--- config.mk ---
export PLATFORM = ihp-sg13g2
export DESIGN_NAME = vector_mem_unit
export DESIGN_NICKNAME = d
export VERILOG_FILES = /design/src/rtl/vector_mem_unit.sv
export SDC_FILE = /design/constraint.sdc
export NUM_CORES = 1
export LEC_CHECK = 0
export ABC_AREA = 0
export BUFFER_PORTS_ARGS = -buffer_cell sg13g2_buf_2
export CAP_MARGIN = 15
export CORE_ASPECT_RATIO = 0.75
export CORE_MARGIN = 22
export CORE_UTILIZATION = 50
export CTS_BUF_LIST = sg13g2_buf_8
export DETAILED_ROUTE_END_ITERATION = 10
export GPL_TIMING_DRIVEN = 0
export MAX_ROUTING_LAYER = Metal4
export PLACE_DENSITY_LB_ADDON = 0.08
export REMOVE_ABC_BUFFERS = 1
export SETUP_SLACK_MARGIN = 0.02
export SLEW_MARGIN = 20
export SYNTH_ARGS = -nofsm -noshare
export SYNTH_HDL_FRONTEND = slang
export SYNTH_SLANG_ARGS = --single-unit
--- constraint.sdc ---
create_clock -name clk -period 4.4 [get_ports clk]
set_input_delay 0.66 -clock clk [delete_from_list [all_inputs] [get_ports clk]]
set_output_delay 0.66 -clock clk [all_outputs]
set_load 0.01 [all_outputs]
--- src/rtl/vector_mem_unit.sv ---
// Strided vector load/store sequencer.
// Issues one memory beat per lane and assembles loaded lanes into load_data.
module vector_mem_unit #(
   parameter int LANES = 8,
   parameter int WORD  = 32
) (
   input  logic                  clk,
   input  logic                  rst_n,
   input  logic                  start,
   input  logic                  is_load,
   input  logic [31:0]           base_addr,
   input  logic [31:0]           stride,
   input  logic [LANES*WORD-1:0] store_data,
   input  logic [WORD-1:0]       mem_rdata,
   output logic [31:0]           mem_addr,
   output logic [WORD-1:0]       mem_wdata,
   output logic                  mem_we,
   output logic                  mem_re,
   output logic [LANES*WORD-1:0] load_data,
   output logic                  busy,
   output logic                  done
);

   localparam int CW = (LANES > 1) ? $clog2(LANES) : 1;
   localparam int VW = LANES * WORD;
   localparam logic [CW-1:0] LAST = CW'(LANES - 1);

   typedef enum logic [2:0] {
      IDLE,
      STORE,
      LOAD,
      LOAD_LAST,
      DONE
   } state_t;

   state_t          st, nxt;
   logic [CW-1:0]   cnt;
   logic [31:0]     addr_q;
   logic [31:0]     stride_q;
   logic [VW-1:0]   sdata_q;
   logic [VW-1:0]   ld_q;
   logic            last;
   logic            wr_en;
   logic [CW-1:0]   wr_idx;

   assign last = (cnt == LAST);

   // Read data trails the strobe by one cycle, so lane cnt-1 lands now.
   assign wr_en  = ((st == LOAD) && (cnt != '0)) || (st == LOAD_LAST);
   assign wr_idx = (st == LOAD_LAST) ? LAST : cnt - 1'b1;

   always_comb begin
      nxt = st;
      unique case (st)
         IDLE:      if (start) nxt = is_load ? LOAD : STORE;
         STORE:     if (last) nxt = DONE;
         LOAD:      if (last) nxt = LOAD_LAST;
         LOAD_LAST: nxt = DONE;
         DONE:      nxt = IDLE;
         default:   nxt = IDLE;
      endcase
   end

   always_ff @(posedge clk or negedge rst_n) begin
      if (!rst_n) begin
         st       <= IDLE;
         cnt      <= '0;
         addr_q   <= '0;
         stride_q <= '0;
         sdata_q  <= '0;
         ld_q     <= '0;
      end else begin
         st <= nxt;
         if ((st == IDLE) && start) begin
            cnt      <= '0;
            addr_q   <= base_addr;
            stride_q <= stride;
            sdata_q  <= store_data;
         end else if ((st == STORE) || (st == LOAD)) begin
            cnt    <= cnt + 1'b1;
            addr_q <= addr_q + stride_q;
            if (st == STORE) sdata_q <= sdata_q >> WORD;
         end
         if (wr_en) begin
            for (int i = 0; i < LANES; i++) begin
               if (wr_idx == CW'(i)) ld_q[i*WORD +: WORD] <= mem_rdata;
            end
         end
      end
   end

   assign mem_we    = (st == STORE);
   assign mem_re    = (st == LOAD);
   assign mem_addr  = (mem_we || mem_re) ? addr_q : '0;
   assign mem_wdata = mem_we ? sdata_q[WORD-1:0] : '0;
   assign load_data = ld_q;
   assign busy      = (st != IDLE);
   assign done      = (st == DONE);

endmodule

* Word-level counts from Yosys, hierarchy flattened
Cells that the tools add are included.
Widths: inputs -> output; s select.
** Operators by class
- Equality and inequality tests :: 15
- Reductions and logical operators :: 20
- Add/sub/neg operators :: 3
- Muxes and demuxes :: 15
** Operators by type and width (number)
- $mux 256 :: 3
- $mux 32 :: 4
- $add 32x32->32 :: 1
- $eq 3x3->1 const B :: 6
- $mux 3 :: 6
- $reduce_and 2->1 :: 9
- $eq 3x2->1 const B :: 4
- $pmux 3 s4 :: 1
- $eq 3x1->1 const B :: 2
- $logic_not 3->1 :: 2
- $reduce_bool 3->1 :: 2
- $ne 2x1->1 const B :: 2
- $reduce_bool 2->1 :: 2
- $add 3x1->3 const B :: 1
- $reduce_and 3->1 :: 1
- $sub 3x1->3 const B :: 1
- $logic_and 1x1->1 :: 2
- $logic_or 1x1->1 :: 2
- $mux 2 :: 1
- $ne 2x2->1 const B :: 1
** Word-level totals
- Word-level logic and storage cells :: 66
- Register bits :: 582
- Output and inout bits :: 324

* Longest topological paths before layout
Gate-level depths: netlist (run 1).
- Word-level depth :: 4
- Depth in mapped cells :: 16

* Worst setup path after synthesis (run 1)
No wires, ideal clock.
- Path type :: flip-flop to flip-flop
- From :: register addr_q[16]
- To :: register addr_q[23]
- Arrival time :: 1755 ps
- Stages on the path, launching flop included :: 17
- Slack :: 2518 ps
- Library setup time :: 126 ps
- Path buffers :: 4
- Path through :: dfrbpq_1 -> buf_8 -> xnor2_1 -> nor3_2 -> buf_8 -> nand4_1 -> nor2b_2 -> buf_4 -> a221oi_1 -> nor3_2 -> and2_1 -> a221oi_1 -> buf_2 -> or3_1 -> a21oi_1 -> xnor2_1 -> o21ai_1
** Between the ends
- Cells in the longest elaborated chain, start to end :: 3
** RTL lines
- start: declaration :: RTL line 38 : logic [31:0] addr_q;
- start signal: assignment :: RTL line 76 : addr_q <= base_addr;
- start signal: assignment :: RTL line 81 : addr_q <= addr_q + stride_q;
- $add 32x32->32 :: RTL line 81
- $mux 32 :: RTL line 79 : end else if ((st == STORE) || (st == LOAD)) begin
- $mux 32 :: RTL line 74 : if ((st == IDLE) && start) begin
No other way between the ends. The select of a mux whose other input is x is not followed.
A chain may end at the register's enable or synchronous reset.

* Final worst setup path (run 1)
- From :: register st[0]
- To :: output mem_addr[27]
** Between the ends
- Cells in the longest elaborated chain, start to end :: 3
** RTL lines
- start: declaration :: RTL line 36 : state_t st, nxt;
- start signal: assignment :: RTL line 73 : st <= nxt;
- $eq 3x1->1 or $eq 3x2->1 (tied branches) :: RTL line 92, 93
- $logic_or 1x1->1 * :: RTL line 94 : assign mem_addr = (mem_we || mem_re) ? addr_q : '0;
- $mux 32 * :: RTL line 94
- end: declaration :: RTL line 15 : output logic [31:0] mem_addr,
Mark *: on every way between the ends. The rest lies on a longest branch, timed or not.

==> impl_metrics.toml, run 1 <==
[synthesis]
synth_cell_types = 38
ys_ff_latch = 582
synth.yosys.seq_area_share = 0.577
avgSynthCellArea_um2 = 18.8
synth_top_flop_cell = "dfrbpq_1"
yosysWarningCount = 1
synthesis.area_mm2 = 0.0494
syn-instance-count = 2627

[floorplan]
start_util = 0.508
io_pins = 680
fp.dieW_um = 407
die_height_um = 316
placement_rows = 71
fp.coreArea_mm2 = 0.0973
floorplan.die_area_mm2 = 0.129
tap-cell-count = 0

[clock_tree]
clock-sinks = 582
post_cts_resize_count = 0
ctsLongestPathBuffers = 3
cts_hold_repair.buffers = 0
post-cts-setup-buffers = 0
clock_latency_ps = 370
htree_num_levels = 4
clock_tree.root_cell = "buf_8"
clkSlewWorstSetupHoldPaths_ps = 30
tritoncts.num_buffers = 90
cts_tree = "done"

[routing]
drtAntennaViolNets = 0
num_vias = 22400
drt_first_pass_iters = 5
drt_iter0_drc = 1331
finalWirelength_um = 130000
remaining_drc_errors = 0
wl_per_cell_um = 37.1
post_drt_via_cell_ratio = 6.40

[worst_hold_path]
worstHoldEndpoint = "sdata_q[17]$_DFFE_PN0P_"
min_path_type = "reg2reg"
worstHoldPathCells = 2
min_from = "sdata_q[17]$_DFFE_PN0P_"

[pwr]
power_frac_clock = 0.133
p_int_mw = 15.7
switchingPower_mw = 6.56
worst_case_vdd_ir_drop_mv = 5.85
power_density_mw_per_mm2 = 382
seqPwrFrac = 0.522
power.static_leakage_nw = 2790
power.switching_fraction = 0.295
totalPowerFinal_mw = 22.2
power.combinational.fraction = 0.345

[place]
post_dp_hpwl_um = 104000
placement.io_buffers = 679
placed_cell_area_mm2 = 0.0559
routabilityCongestion = 0.672

[global_routing]
grt_first_pass_wirelength_um = 184000
initial_antenna_violation_count = 0
grt.metal2_usage = 0.343
globalRoute.busiestLayer = "Metal2"
maximum_number_of_pins_on_one_net_before_global_route_repair = 17
grtUsageTotal = 0.175
grtUsagemetal4 = 0.00885
grt_overflow = 0
vias_in_the_first_global_route = 23100
grt_util_metal3 = 0.173

[setup_path]
worst-setup-path-type = "reg2out"
critical_path_arrival_ps = 2840
crit_path_cell_trace = "nor2b_1 -> nand2_1 -> buf_1 -> buf_1 -> buf_1 -> inv_1 -> buf_1 -> buf_1 -> nor2_2 -> buf_1 -> buf_1 -> buf_1 -> nor2_1 -> buf_2"
crit_family = "buffers and inverters"
r2r-start = "st[0]$_DFFE_PN0P_"
worst-r2r-cell-count = 15
crit_path_start_kind = "flip-flop"
cp_max_fo = 8
setup.reg_to_reg.worst_slack_ps = 1500
critical_path.max_stage_delay_ps = 240
crit_path_end_kind = "output port"
worst_r2r_endpoint = "sdata_q[1]$_DFFE_PN0P_"
required_ps = 3740
path_buf_inv = 10
crit_path_frequent_cell = "buf_1"
critical_path.slowest_cell = "buf_1"

[timing]
hold_viol_final = 0
rsz0062_at_grt = "no"
max_fanout_violation_count = 1
final.min_clock_period_ps = 3500
timing.slew.headroom = 0.852
ratio_of_final_minimum_period_to_clock_period = 0.795
number_of_failing_setup_endpoints_in_the_final_timing_report = 0
tightestPinTransition_ps = 372
report.final.slew_viol_count = 0
finClkSkew_ps = 13.2
fmaxAchievable_mhz = 286

[layout]
stdcell_area_mm2 = 0.0582
insertedDiodeCount = 0
layout-area-overhead-vs-synth_pct = 17.8
drive_gt1_frac = 0.229
final_common_cell = "buf_2"
fin_util = 0.598
final_net_count = 3851
final_cell_mix = "679 x buf_2, 582 x dfrbpq_1, 363 x buf_1, 321 x nand2_1, 283 x mux2_1"

[outcome]
outcome = "finished with violations"
violated_checks = "max-fanout violations"

[run]
max_cap_viol_count = 0
-- cells by family after synthesis --
group                  Yosys count  synth area share
AO/OA/AOI/OAI                  573             0.109
XOR/XNOR                        57            0.0167
AND/OR/NAND/NOR                812             0.140
buffers and inverters          318            0.0526
multiplexers                   285             0.105
flip-flops                     582             0.577
-- state kept, by name, indices dropped and copies added, names as in the netlist --
name       count
cnt            3
load_data    256
addr_q        32
stride_q      32
st             3
sdata_q      256
-- synth_stat cells (14+ instances only) --
library cell	number	area, um2
dfrbpq_1	582	28500
a21oi_1	228	2070
buf_2	17	154
buf_4	14	203
and2_1	267	2420
o21ai_1	281	2550
nand3_1	59	535
buf_1	221	1600
inv_1	52	283
mux2_1	283	5130
nor2_1	70	508
nand2_1	321	2330
xor2_1	21	305
xnor2_1	36	523
a22oi_1	39	423
-- final cells by class --
type,count,area (um2)
Clock buffer,97,2290
Fill cell,5131,39100
Timing Repair Buffer,1042,8790
Multi-Input combinational cell,1727,18300
Inverter,52,283
Clock inverter,1,7.26
Sequential cell,582,28500
-- power by group through the flow --
stage / sequential [mW] / clock (mW) / combinational (mW)
finish: 11.6 / 2.97 / 7.67
global route: 11.8 / 3.18 / 8.42
CTS: 11.6 / 2.99 / 7.70
detailed placement: 11.7 / 0 / 7.64
global placement: 11.8 / 0 / 7.12
floorplan: 11.7 / 0 / 5.01
-- worst min-delay path, cell delays in order, from the launching register on --
cell      delay, ps
dfrbpq_1        180
nand2_1          30
nand2_1          40
-- routing by layer --
metal / wire length, um / up-vias
Metal5: 0 / -
Metal4: 5600 / 0
Metal3: 49300 / 480
Metal2: 75100 / 10900
Metal1: - / 11000
-- worst max-delay path by stage --
stage / from / end / slack [ps] / cells after the start
after global placement: st[0]$_DFFE_PN0P_ / sdata_q[25]$_DFFE_PN0P_ / -14300 / 6
final: st[0]$_DFFE_PN0P_ / mem_addr[27] / 900 / 14
after global routing: st[0]$_DFFE_PN0P_ / mem_addr[25] / 530 / 14
after floorplan: st[0]$_DFFE_PN0P_ / mem_addr[10] / -4750 / 5
after detailed placement: st[0]$_DFFE_PN0P_ / mem_addr[25] / 1220 / 14
after CTS: st[0]$_DFFE_PN0P_ / mem_addr[25] / 760 / 14
-- through the flow --
step	cells	worst slack (ps)	setup TNS (ps)	hold slack (ps)
3_3_place_gp	3040	-14300	-5606890	274
2_1_floorplan	2361	-4750	-1203700	265
4_1_cts	3501	758	0	288
5_1_grt	3501	529	0	304
6_report	3501	903	0	284
3_5_place_dp	3403	1220	0	279
Note: power is estimated with default switching activity, not from simulation.
==> inputs of run 2 (changes only) <==
--- a/config.mk
+++ b/config.mk
@@ -5,7 +5,7 @@
 export SDC_FILE = /design/constraint.sdc
 export NUM_CORES = 1
 export LEC_CHECK = 0
-export ABC_AREA = 0
+export ABC_AREA = 1
 export BUFFER_PORTS_ARGS = -buffer_cell sg13g2_buf_2
 export CAP_MARGIN = 15
 export CORE_ASPECT_RATIO = 0.75
==> constraint.sdc (replaced) <==
create_clock -name clk -period 3.6 [get_ports clk]
set_input_delay 0.54 -clock clk [delete_from_list [all_inputs] [get_ports clk]]
set_output_delay 0.54 -clock clk [all_outputs]
set_load 0.01 [all_outputs]
==> run 2 against run 1 <==
Effect of this change:
- the flow still finishes with violations (max-fanout violations)
- via count increased by 7.7%
- power increased by 19%
- cell area decreased by 2.0%
- synthesized area decreased by 4.5%
- core utilization increased by 1.0 points
- clock skew increased by 3.5 ps
- clock-buffer cell count unchanged
- clock power increased by 22%
- largest cell class unchanged
==> impl_metrics.toml, run 2 <==
[outcome]
outcome = "finished with violations"
violated_checks = "max-fanout violations"

[layout]
instances_no_fill = 3832
drive_gt1_frac = 0.220
final_net_count = 4182
layout-area-overhead-vs-synth_pct = 20.9
final_common_cell = "buf_2"
fin_util = 0.608
final_cell_mix = "681 x buf_2, 582 x dfrbpq_1, 551 x nand2_1, 392 x buf_1, 366 x inv_1"
insertedDiodeCount = 0

[setup_path]
worst-setup-path-type = "reg2reg"
startpoint = "st[0]$_DFFE_PN0P_"
crit_path_start_kind = "flip-flop"
r2r-start = "st[0]$_DFFE_PN0P_"
crit_path_end_kind = "flip-flop"
required_ps = 3830
critical_path_arrival_ps = 3340
cp_max_fo = 8

[synthesis]
post_synth_main_area_contributors = "dfrbpq_1 60%, nand2_1 8.5%, o21ai_1 6.6%, a22oi_1 5.4%, a21oi_1 5.0%"
synth_cell_types = 30
avgSynthCellArea_um2 = 16.6
syn-instance-count = 2851
synthesis.area_mm2 = 0.0472
post-synth-top-count-cell = "dfrbpq_1"
post-synth-top-area-cell = "dfrbpq_1"
synthDominantCellAreaShare = 0.604
synth.yosys.seq_area_share = 0.604
synth_top_flop_cell = "dfrbpq_1"
ys_ff_latch = 582
yosysWarningCount = 1
post_synth_most_frequent_cells = "582 x dfrbpq_1, 551 x nand2_1, 366 x inv_1"

[global_routing]
grt_overflow = 0
maximum_number_of_pins_on_one_net_before_global_route_repair = 17
vias_in_the_first_global_route = 23900
grt_first_pass_wirelength_um = 187000
grtUsageTotal = 0.181
initial_antenna_violation_count = 0

[clock_tree]
htree_num_levels = 4
cts_tree = "done"
clock_tree.root_cell = "buf_8"
clock-sinks = 582
clkSlewWorstSetupHoldPaths_ps = 30
clock_latency_ps = 370
tritoncts.num_buffers = 90
ctsLongestPathBuffers = 3

[routing]
post_drt_via_cell_ratio = 6.30
route.metal4.wl_um = 7470
wl_per_cell_um = 33.8
drt_first_pass_iters = 5
metal3_wirelength_um = 49100
finalWirelength_um = 129000
num_vias = 24100
drt_iter0_drc = 1694
drtAntennaViolNets = 0
remaining_drc_errors = 0
topRoutingLayerUsed = "Metal4"
route.layer.metal2.wl_um = 72800

[place]
post_dp_hpwl_um = 105000
dpl.cell_count = 3734
placement.io_buffers = 679
routabilityCongestion = 0.691

[timing]
timing.slew.headroom = 0.829
hold-worst-slack_ps = 288
finClkSkew_ps = 16.7
rsz0062_at_grt = "no"
tightestPinTransition_ps = 429
final.min_clock_period_ps = 3110
number_of_failing_setup_endpoints_in_the_final_timing_report = 0
hold_viol_final = 0
ratio_of_final_minimum_period_to_clock_period = 0.865
max_fanout_violation_count = 1
fmaxAchievable_mhz = 321
report.final.slew_viol_count = 0

[floorplan]
floorplan.die_area_mm2 = 0.124
tap-cell-count = 0
fp.coreArea_mm2 = 0.0937
placement_rows = 70
start_util = 0.503
fp.dieW_um = 399
io_pins = 680
die_height_um = 310

[pwr]
power.static_leakage_nw = 2600
worst_case_vdd_ir_drop_mv = 16.5
switchingPower_mw = 7.86
power_frac_clock = 0.137
p_int_mw = 18.7
power_density_mw_per_mm2 = 465
seqPwrFrac = 0.542
power.combinational.fraction = 0.322
power.switching_fraction = 0.296

[run]
max_cap_viol_count = 0

[worst_hold_path]
min_from = "sdata_q[229]$_DFFE_PN0P_"
min_path_type = "reg2reg"
[run 2: cell count changes after synthesis, sizes merged, moves of 37 or more]
cell / before / now
nor2: 72 / 147
nand3: 59 / 22
nand2: 321 / 587
mux2: 285 / 22
and2: 267 / 3
o21ai: 281 / 343
a22oi: 39 / 237
inv: 52 / 382
buf: 266 / 190
[run 2: layout make-up]
| type | instances | area, um2 |
|---|---|---|
| Inverter | 382 | 2120 |
| Clock inverter | 1 | 7.26 |
| Fill cell | 5116 | 36700 |
| Multi-Input combinational cell | 1697 | 15100 |
| Sequential cell | 582 | 28500 |
| Timing Repair Buffer | 1073 | 9020 |
| Clock buffer | 97 | 2290 |
[run 2: timing repair]
action | CTS | global route
hold buffers | 0 | 0
gates resized for setup | 0 | 2
endpoints found under the setup margin | 0 | 7
setup buffers | 0 | 0
[run 2: kinds of logic after synthesis]
kind of cell / Yosys count / synth area share
flops: 582 / 0.604
mux: 22 / 0.00850
xor+xnor: 22 / 0.00677
simple gates: 792 / 0.128
buf+inv: 572 / 0.0763
compound gates: 861 / 0.176
[run 2: power groups by stage]
stage	logic [mW]	clock network [mW]	registers, mW
4_1_cts	8.55	3.63	14.4
5_1_grt	9.48	3.86	14.6
2_1_floorplan	6.22	0	14.5
3_5_place_dp	8.52	0	14.4
3_3_place_gp	9.21	0	14.6
6_report	8.53	3.63	14.4
[run 2: path summary, 6_finish.rpt]
kind | slack, ps | endpoint | depth (start not counted)
hold reg to reg | 290 | sdata_q[229]$_DFFE_PN0P_ | 2
setup / recovery | 490 | addr_q[13]$_DFFE_PN0P_ | 20
hold / removal | 290 | sdata_q[229]$_DFFE_PN0P_ | 2
setup reg to reg | 490 | addr_q[13]$_DFFE_PN0P_ | 20
max in group asynchronous | 1980 | sdata_q[17]$_DFFE_PN0P_ | 6
min in group asynchronous | 810 | sdata_q[226]$_DFFE_PN0P_ | 3
[run 2: routing by layer]
layer / track usage / up-vias
Metal1: - / 11800
Metal2: 0.359 / 11500
Metal3: 0.179 / 783
Metal4: 0.00526 / 0
Metal5: - / -
[run 2: worst max-delay path, stage by stage, from the launching register on]
cell and delay, ps:
dfrbpq_1 210, inv_1 50, nor2_1 80, inv_1 60, nor2_1 160, buf_1 210
buf_2 180, buf_1 190, nor2_1 110, buf_1 190, inv_1 170, nor2_1 150
buf_1 180, buf_1 150, inv_1 40, buf_1 170, buf_2 190, buf_1 220
o21ai_1 90, a21o_1 120, o21ai_1 40
[run 2: metrics by stage]
| stage | setup TNS [ps] | total power [mW] | worst slack (ps) | cell area (um2) |
|---|---|---|---|---|
| floorplan | -2920030 | 20.7 | -10770 | 45700 |
| CTS | 0 | 26.5 | 218 | 57000 |
| global placement | -8548330 | 23.8 | -20360 | 51900 |
| detailed placement | 0 | 22.9 | 155 | 54700 |
| global route | 0 | 27.9 | 42.5 | 57000 |
| finish | 0 | 26.5 | 488 | 57000 |
==> inputs of run 3 (changes only) <==
--- a/config.mk
+++ b/config.mk
@@ -22,3 +22,4 @@
 export SYNTH_ARGS = -nofsm -noshare
 export SYNTH_HDL_FRONTEND = slang
 export SYNTH_SLANG_ARGS = --single-unit
+export TNS_END_PERCENT = 10
==> constraint.sdc (replaced) <==
create_clock -name clk -period 3.51 [get_ports clk]
set_input_delay 0.5265 -clock clk [delete_from_list [all_inputs] [get_ports clk]]
set_output_delay 0.5265 -clock clk [all_outputs]
set_load 0.01 [all_outputs]
==> run 3 against run 2 <==
Effect of this change:
- flip-flop and latch count unchanged
- critical path depth decreased by 3
- clock power up 2%
- via count rose by 0.24%
- critical path type unchanged
- the flow still finishes with violations (max-fanout violations)
- cell area is essentially flat
- non-clock buffer count stayed put
==> impl_metrics.toml, run 3 (synthesized netlist as in run 2, its figures left out) <==
[outcome]
outcome = "finished with violations"
violated_checks = "max-fanout violations"

[routing]
wl_per_cell_um = 33.8
finalWirelength_um = 129000
drt_first_pass_iters = 5
drt_iter0_drc = 1685
num_vias = 24200
post_drt_via_cell_ratio = 6.31
drtAntennaViolNets = 0
remaining_drc_errors = 0

[layout]
layout-area-overhead-vs-synth_pct = 20.9
instances_no_fill = 3832
insertedDiodeCount = 0
drive_gt1_frac = 0.220
final_common_cell = "buf_2"
final_net_count = 4182
filler_cell_count = 5114
fin_util = 0.608
stdcell_area_mm2 = 0.0570
final_cell_mix = "682 x buf_2, 582 x dfrbpq_1, 551 x nand2_1, 391 x buf_1, 366 x inv_1"

[setup_path]
cp_max_fo = 8
worst-path-stages = 17
crit_family = "buffers and inverters"
worst-r2r-cell-count = 17
critical_path.slowest_cell = "nor2_1"
crit_path_start_kind = "flip-flop"
crit_path_frequent_cell = "buf_1"
path_buf_inv = 10
required_ps = 3740
crit_path_cell_trace = "nor2_1 -> nand2_1 -> nor2_1 -> buf_1 -> buf_1 -> buf_1 -> buf_1 -> nor2_1 -> buf_1 -> buf_1 -> inv_1 -> buf_1 -> buf_2 -> buf_1 -> o21ai_1 -> a21o_1 -> o21ai_1"
critical_path.max_stage_delay_ps = 270
worst-setup-path-type = "reg2reg"
critical_path_arrival_ps = 3340
crit_path_end_kind = "flip-flop"

[place]
placed_cell_area_mm2 = 0.0547
routabilityCongestion = 0.691
placement.io_buffers = 679
post_dp_hpwl_um = 105000
dpl.cell_count = 3734

[clock_tree]
tritoncts.num_buffers = 90
clock_tree.root_cell = "buf_8"
clock_latency_ps = 370
clock-sinks = 582
cts_tree = "done"
clkSlewWorstSetupHoldPaths_ps = 30
htree_num_levels = 4
ctsLongestPathBuffers = 3

[floorplan]
fp.coreArea_mm2 = 0.0937
start_util = 0.503
fp.dieW_um = 399
floorplan.die_area_mm2 = 0.124
tap-cell-count = 0
io_pins = 680
die_height_um = 310
placement_rows = 70

[timing]
number_of_failing_setup_endpoints_in_the_final_timing_report = 0
report.final.slew_viol_count = 0
hold_viol_final = 0
final.min_clock_period_ps = 3110
tightestPinTransition_ps = 417
finClkSkew_ps = 16.9
fmaxAchievable_mhz = 321
max_fanout_violation_count = 1
ratio_of_final_minimum_period_to_clock_period = 0.886
timing.slew.headroom = 0.834
hold-worst-slack_ps = 288
rsz0062_at_grt = "no"

[pwr]
totalPowerFinal_mw = 27.2
power_density_mw_per_mm2 = 477
worst_case_vdd_ir_drop_mv = 16.9
power.static_leakage_nw = 2600

[run]
max_cap_viol_count = 0

[global_routing]
grt_overflow = 0
vias_in_the_first_global_route = 23900
grtUsageTotal = 0.181
initial_antenna_violation_count = 0
grt_first_pass_wirelength_um = 187000
maximum_number_of_pins_on_one_net_before_global_route_repair = 17

[worst_hold_path]
min_path_type = "reg2reg"
worstHoldPathCells = 2
[run 3: area by class of cell]
cell class | instances | area (um2) | area share
clock buffer | 97 | 2290 | 0.0401
multi-input combinational | 1697 | 15100 | 0.264
inverter | 382 | 2120 | 0.0372
clock inverter | 1 | 7.26 | 0.000127
sequential | 582 | 28500 | 0.500
timing repair buffer | 1073 | 9020 | 0.158
[run 3: timing repair]
item	CTS	global route
hold buffers	0	0
setup buffers	0	0
endpoints found under the setup margin	0	7
resized for setup	0	4
[run 3: path summary, 6_finish.rpt]
kind / slack [ps] / to / startpoint
max in group asynchronous: 1910 / sdata_q[17]$_DFFE_PN0P_ / rst_n
min reg2reg: 290 / sdata_q[229]$_DFFE_PN0P_ / sdata_q[229]$_DFFE_PN0P_
min in group asynchronous: 800 / sdata_q[226]$_DFFE_PN0P_ / rst_n
max: 400 / addr_q[13]$_DFFE_PN0P_ / st[1]$_DFFE_PN0P_
min: 290 / sdata_q[229]$_DFFE_PN0P_ / sdata_q[229]$_DFFE_PN0P_
max reg2reg: 400 / addr_q[13]$_DFFE_PN0P_ / st[1]$_DFFE_PN0P_
[run 3: metrics by stage]
stage | TNS, ps | setup WS [ps]
3_3_place_gp | -8635530 | -20430
5_1_grt | 0 | 65.5
3_5_place_dp | 0 | 78.1
2_1_floorplan | -2950000 | -10850
6_report | 0 | 400
4_1_cts | 0 | 128
[run 3: routing by layer]
layer	global-route usage	wire length (um)
Metal2	0.359	72500
Metal3	0.179	49200
Metal4	0.00526	7660
Metal5	-	0
[run 3: tightest hold or removal path: cells and delay by family, from the launching register on]
family | cells | cell delay, ps
flip-flops | 1 | 180
AO/OA/AOI/OAI | 1 | 40
AND/OR/NAND/NOR | 1 | 40
[run 3: power breakdown]
| part | internal, mW | switching [mW] |
|---|---|---|
| Clock | 2.03 | 1.68 |
| Combinational | 3.44 | 5.31 |
| Sequential | 13.7 | 1.07 |
| Total | 19.1 | 8.06 |
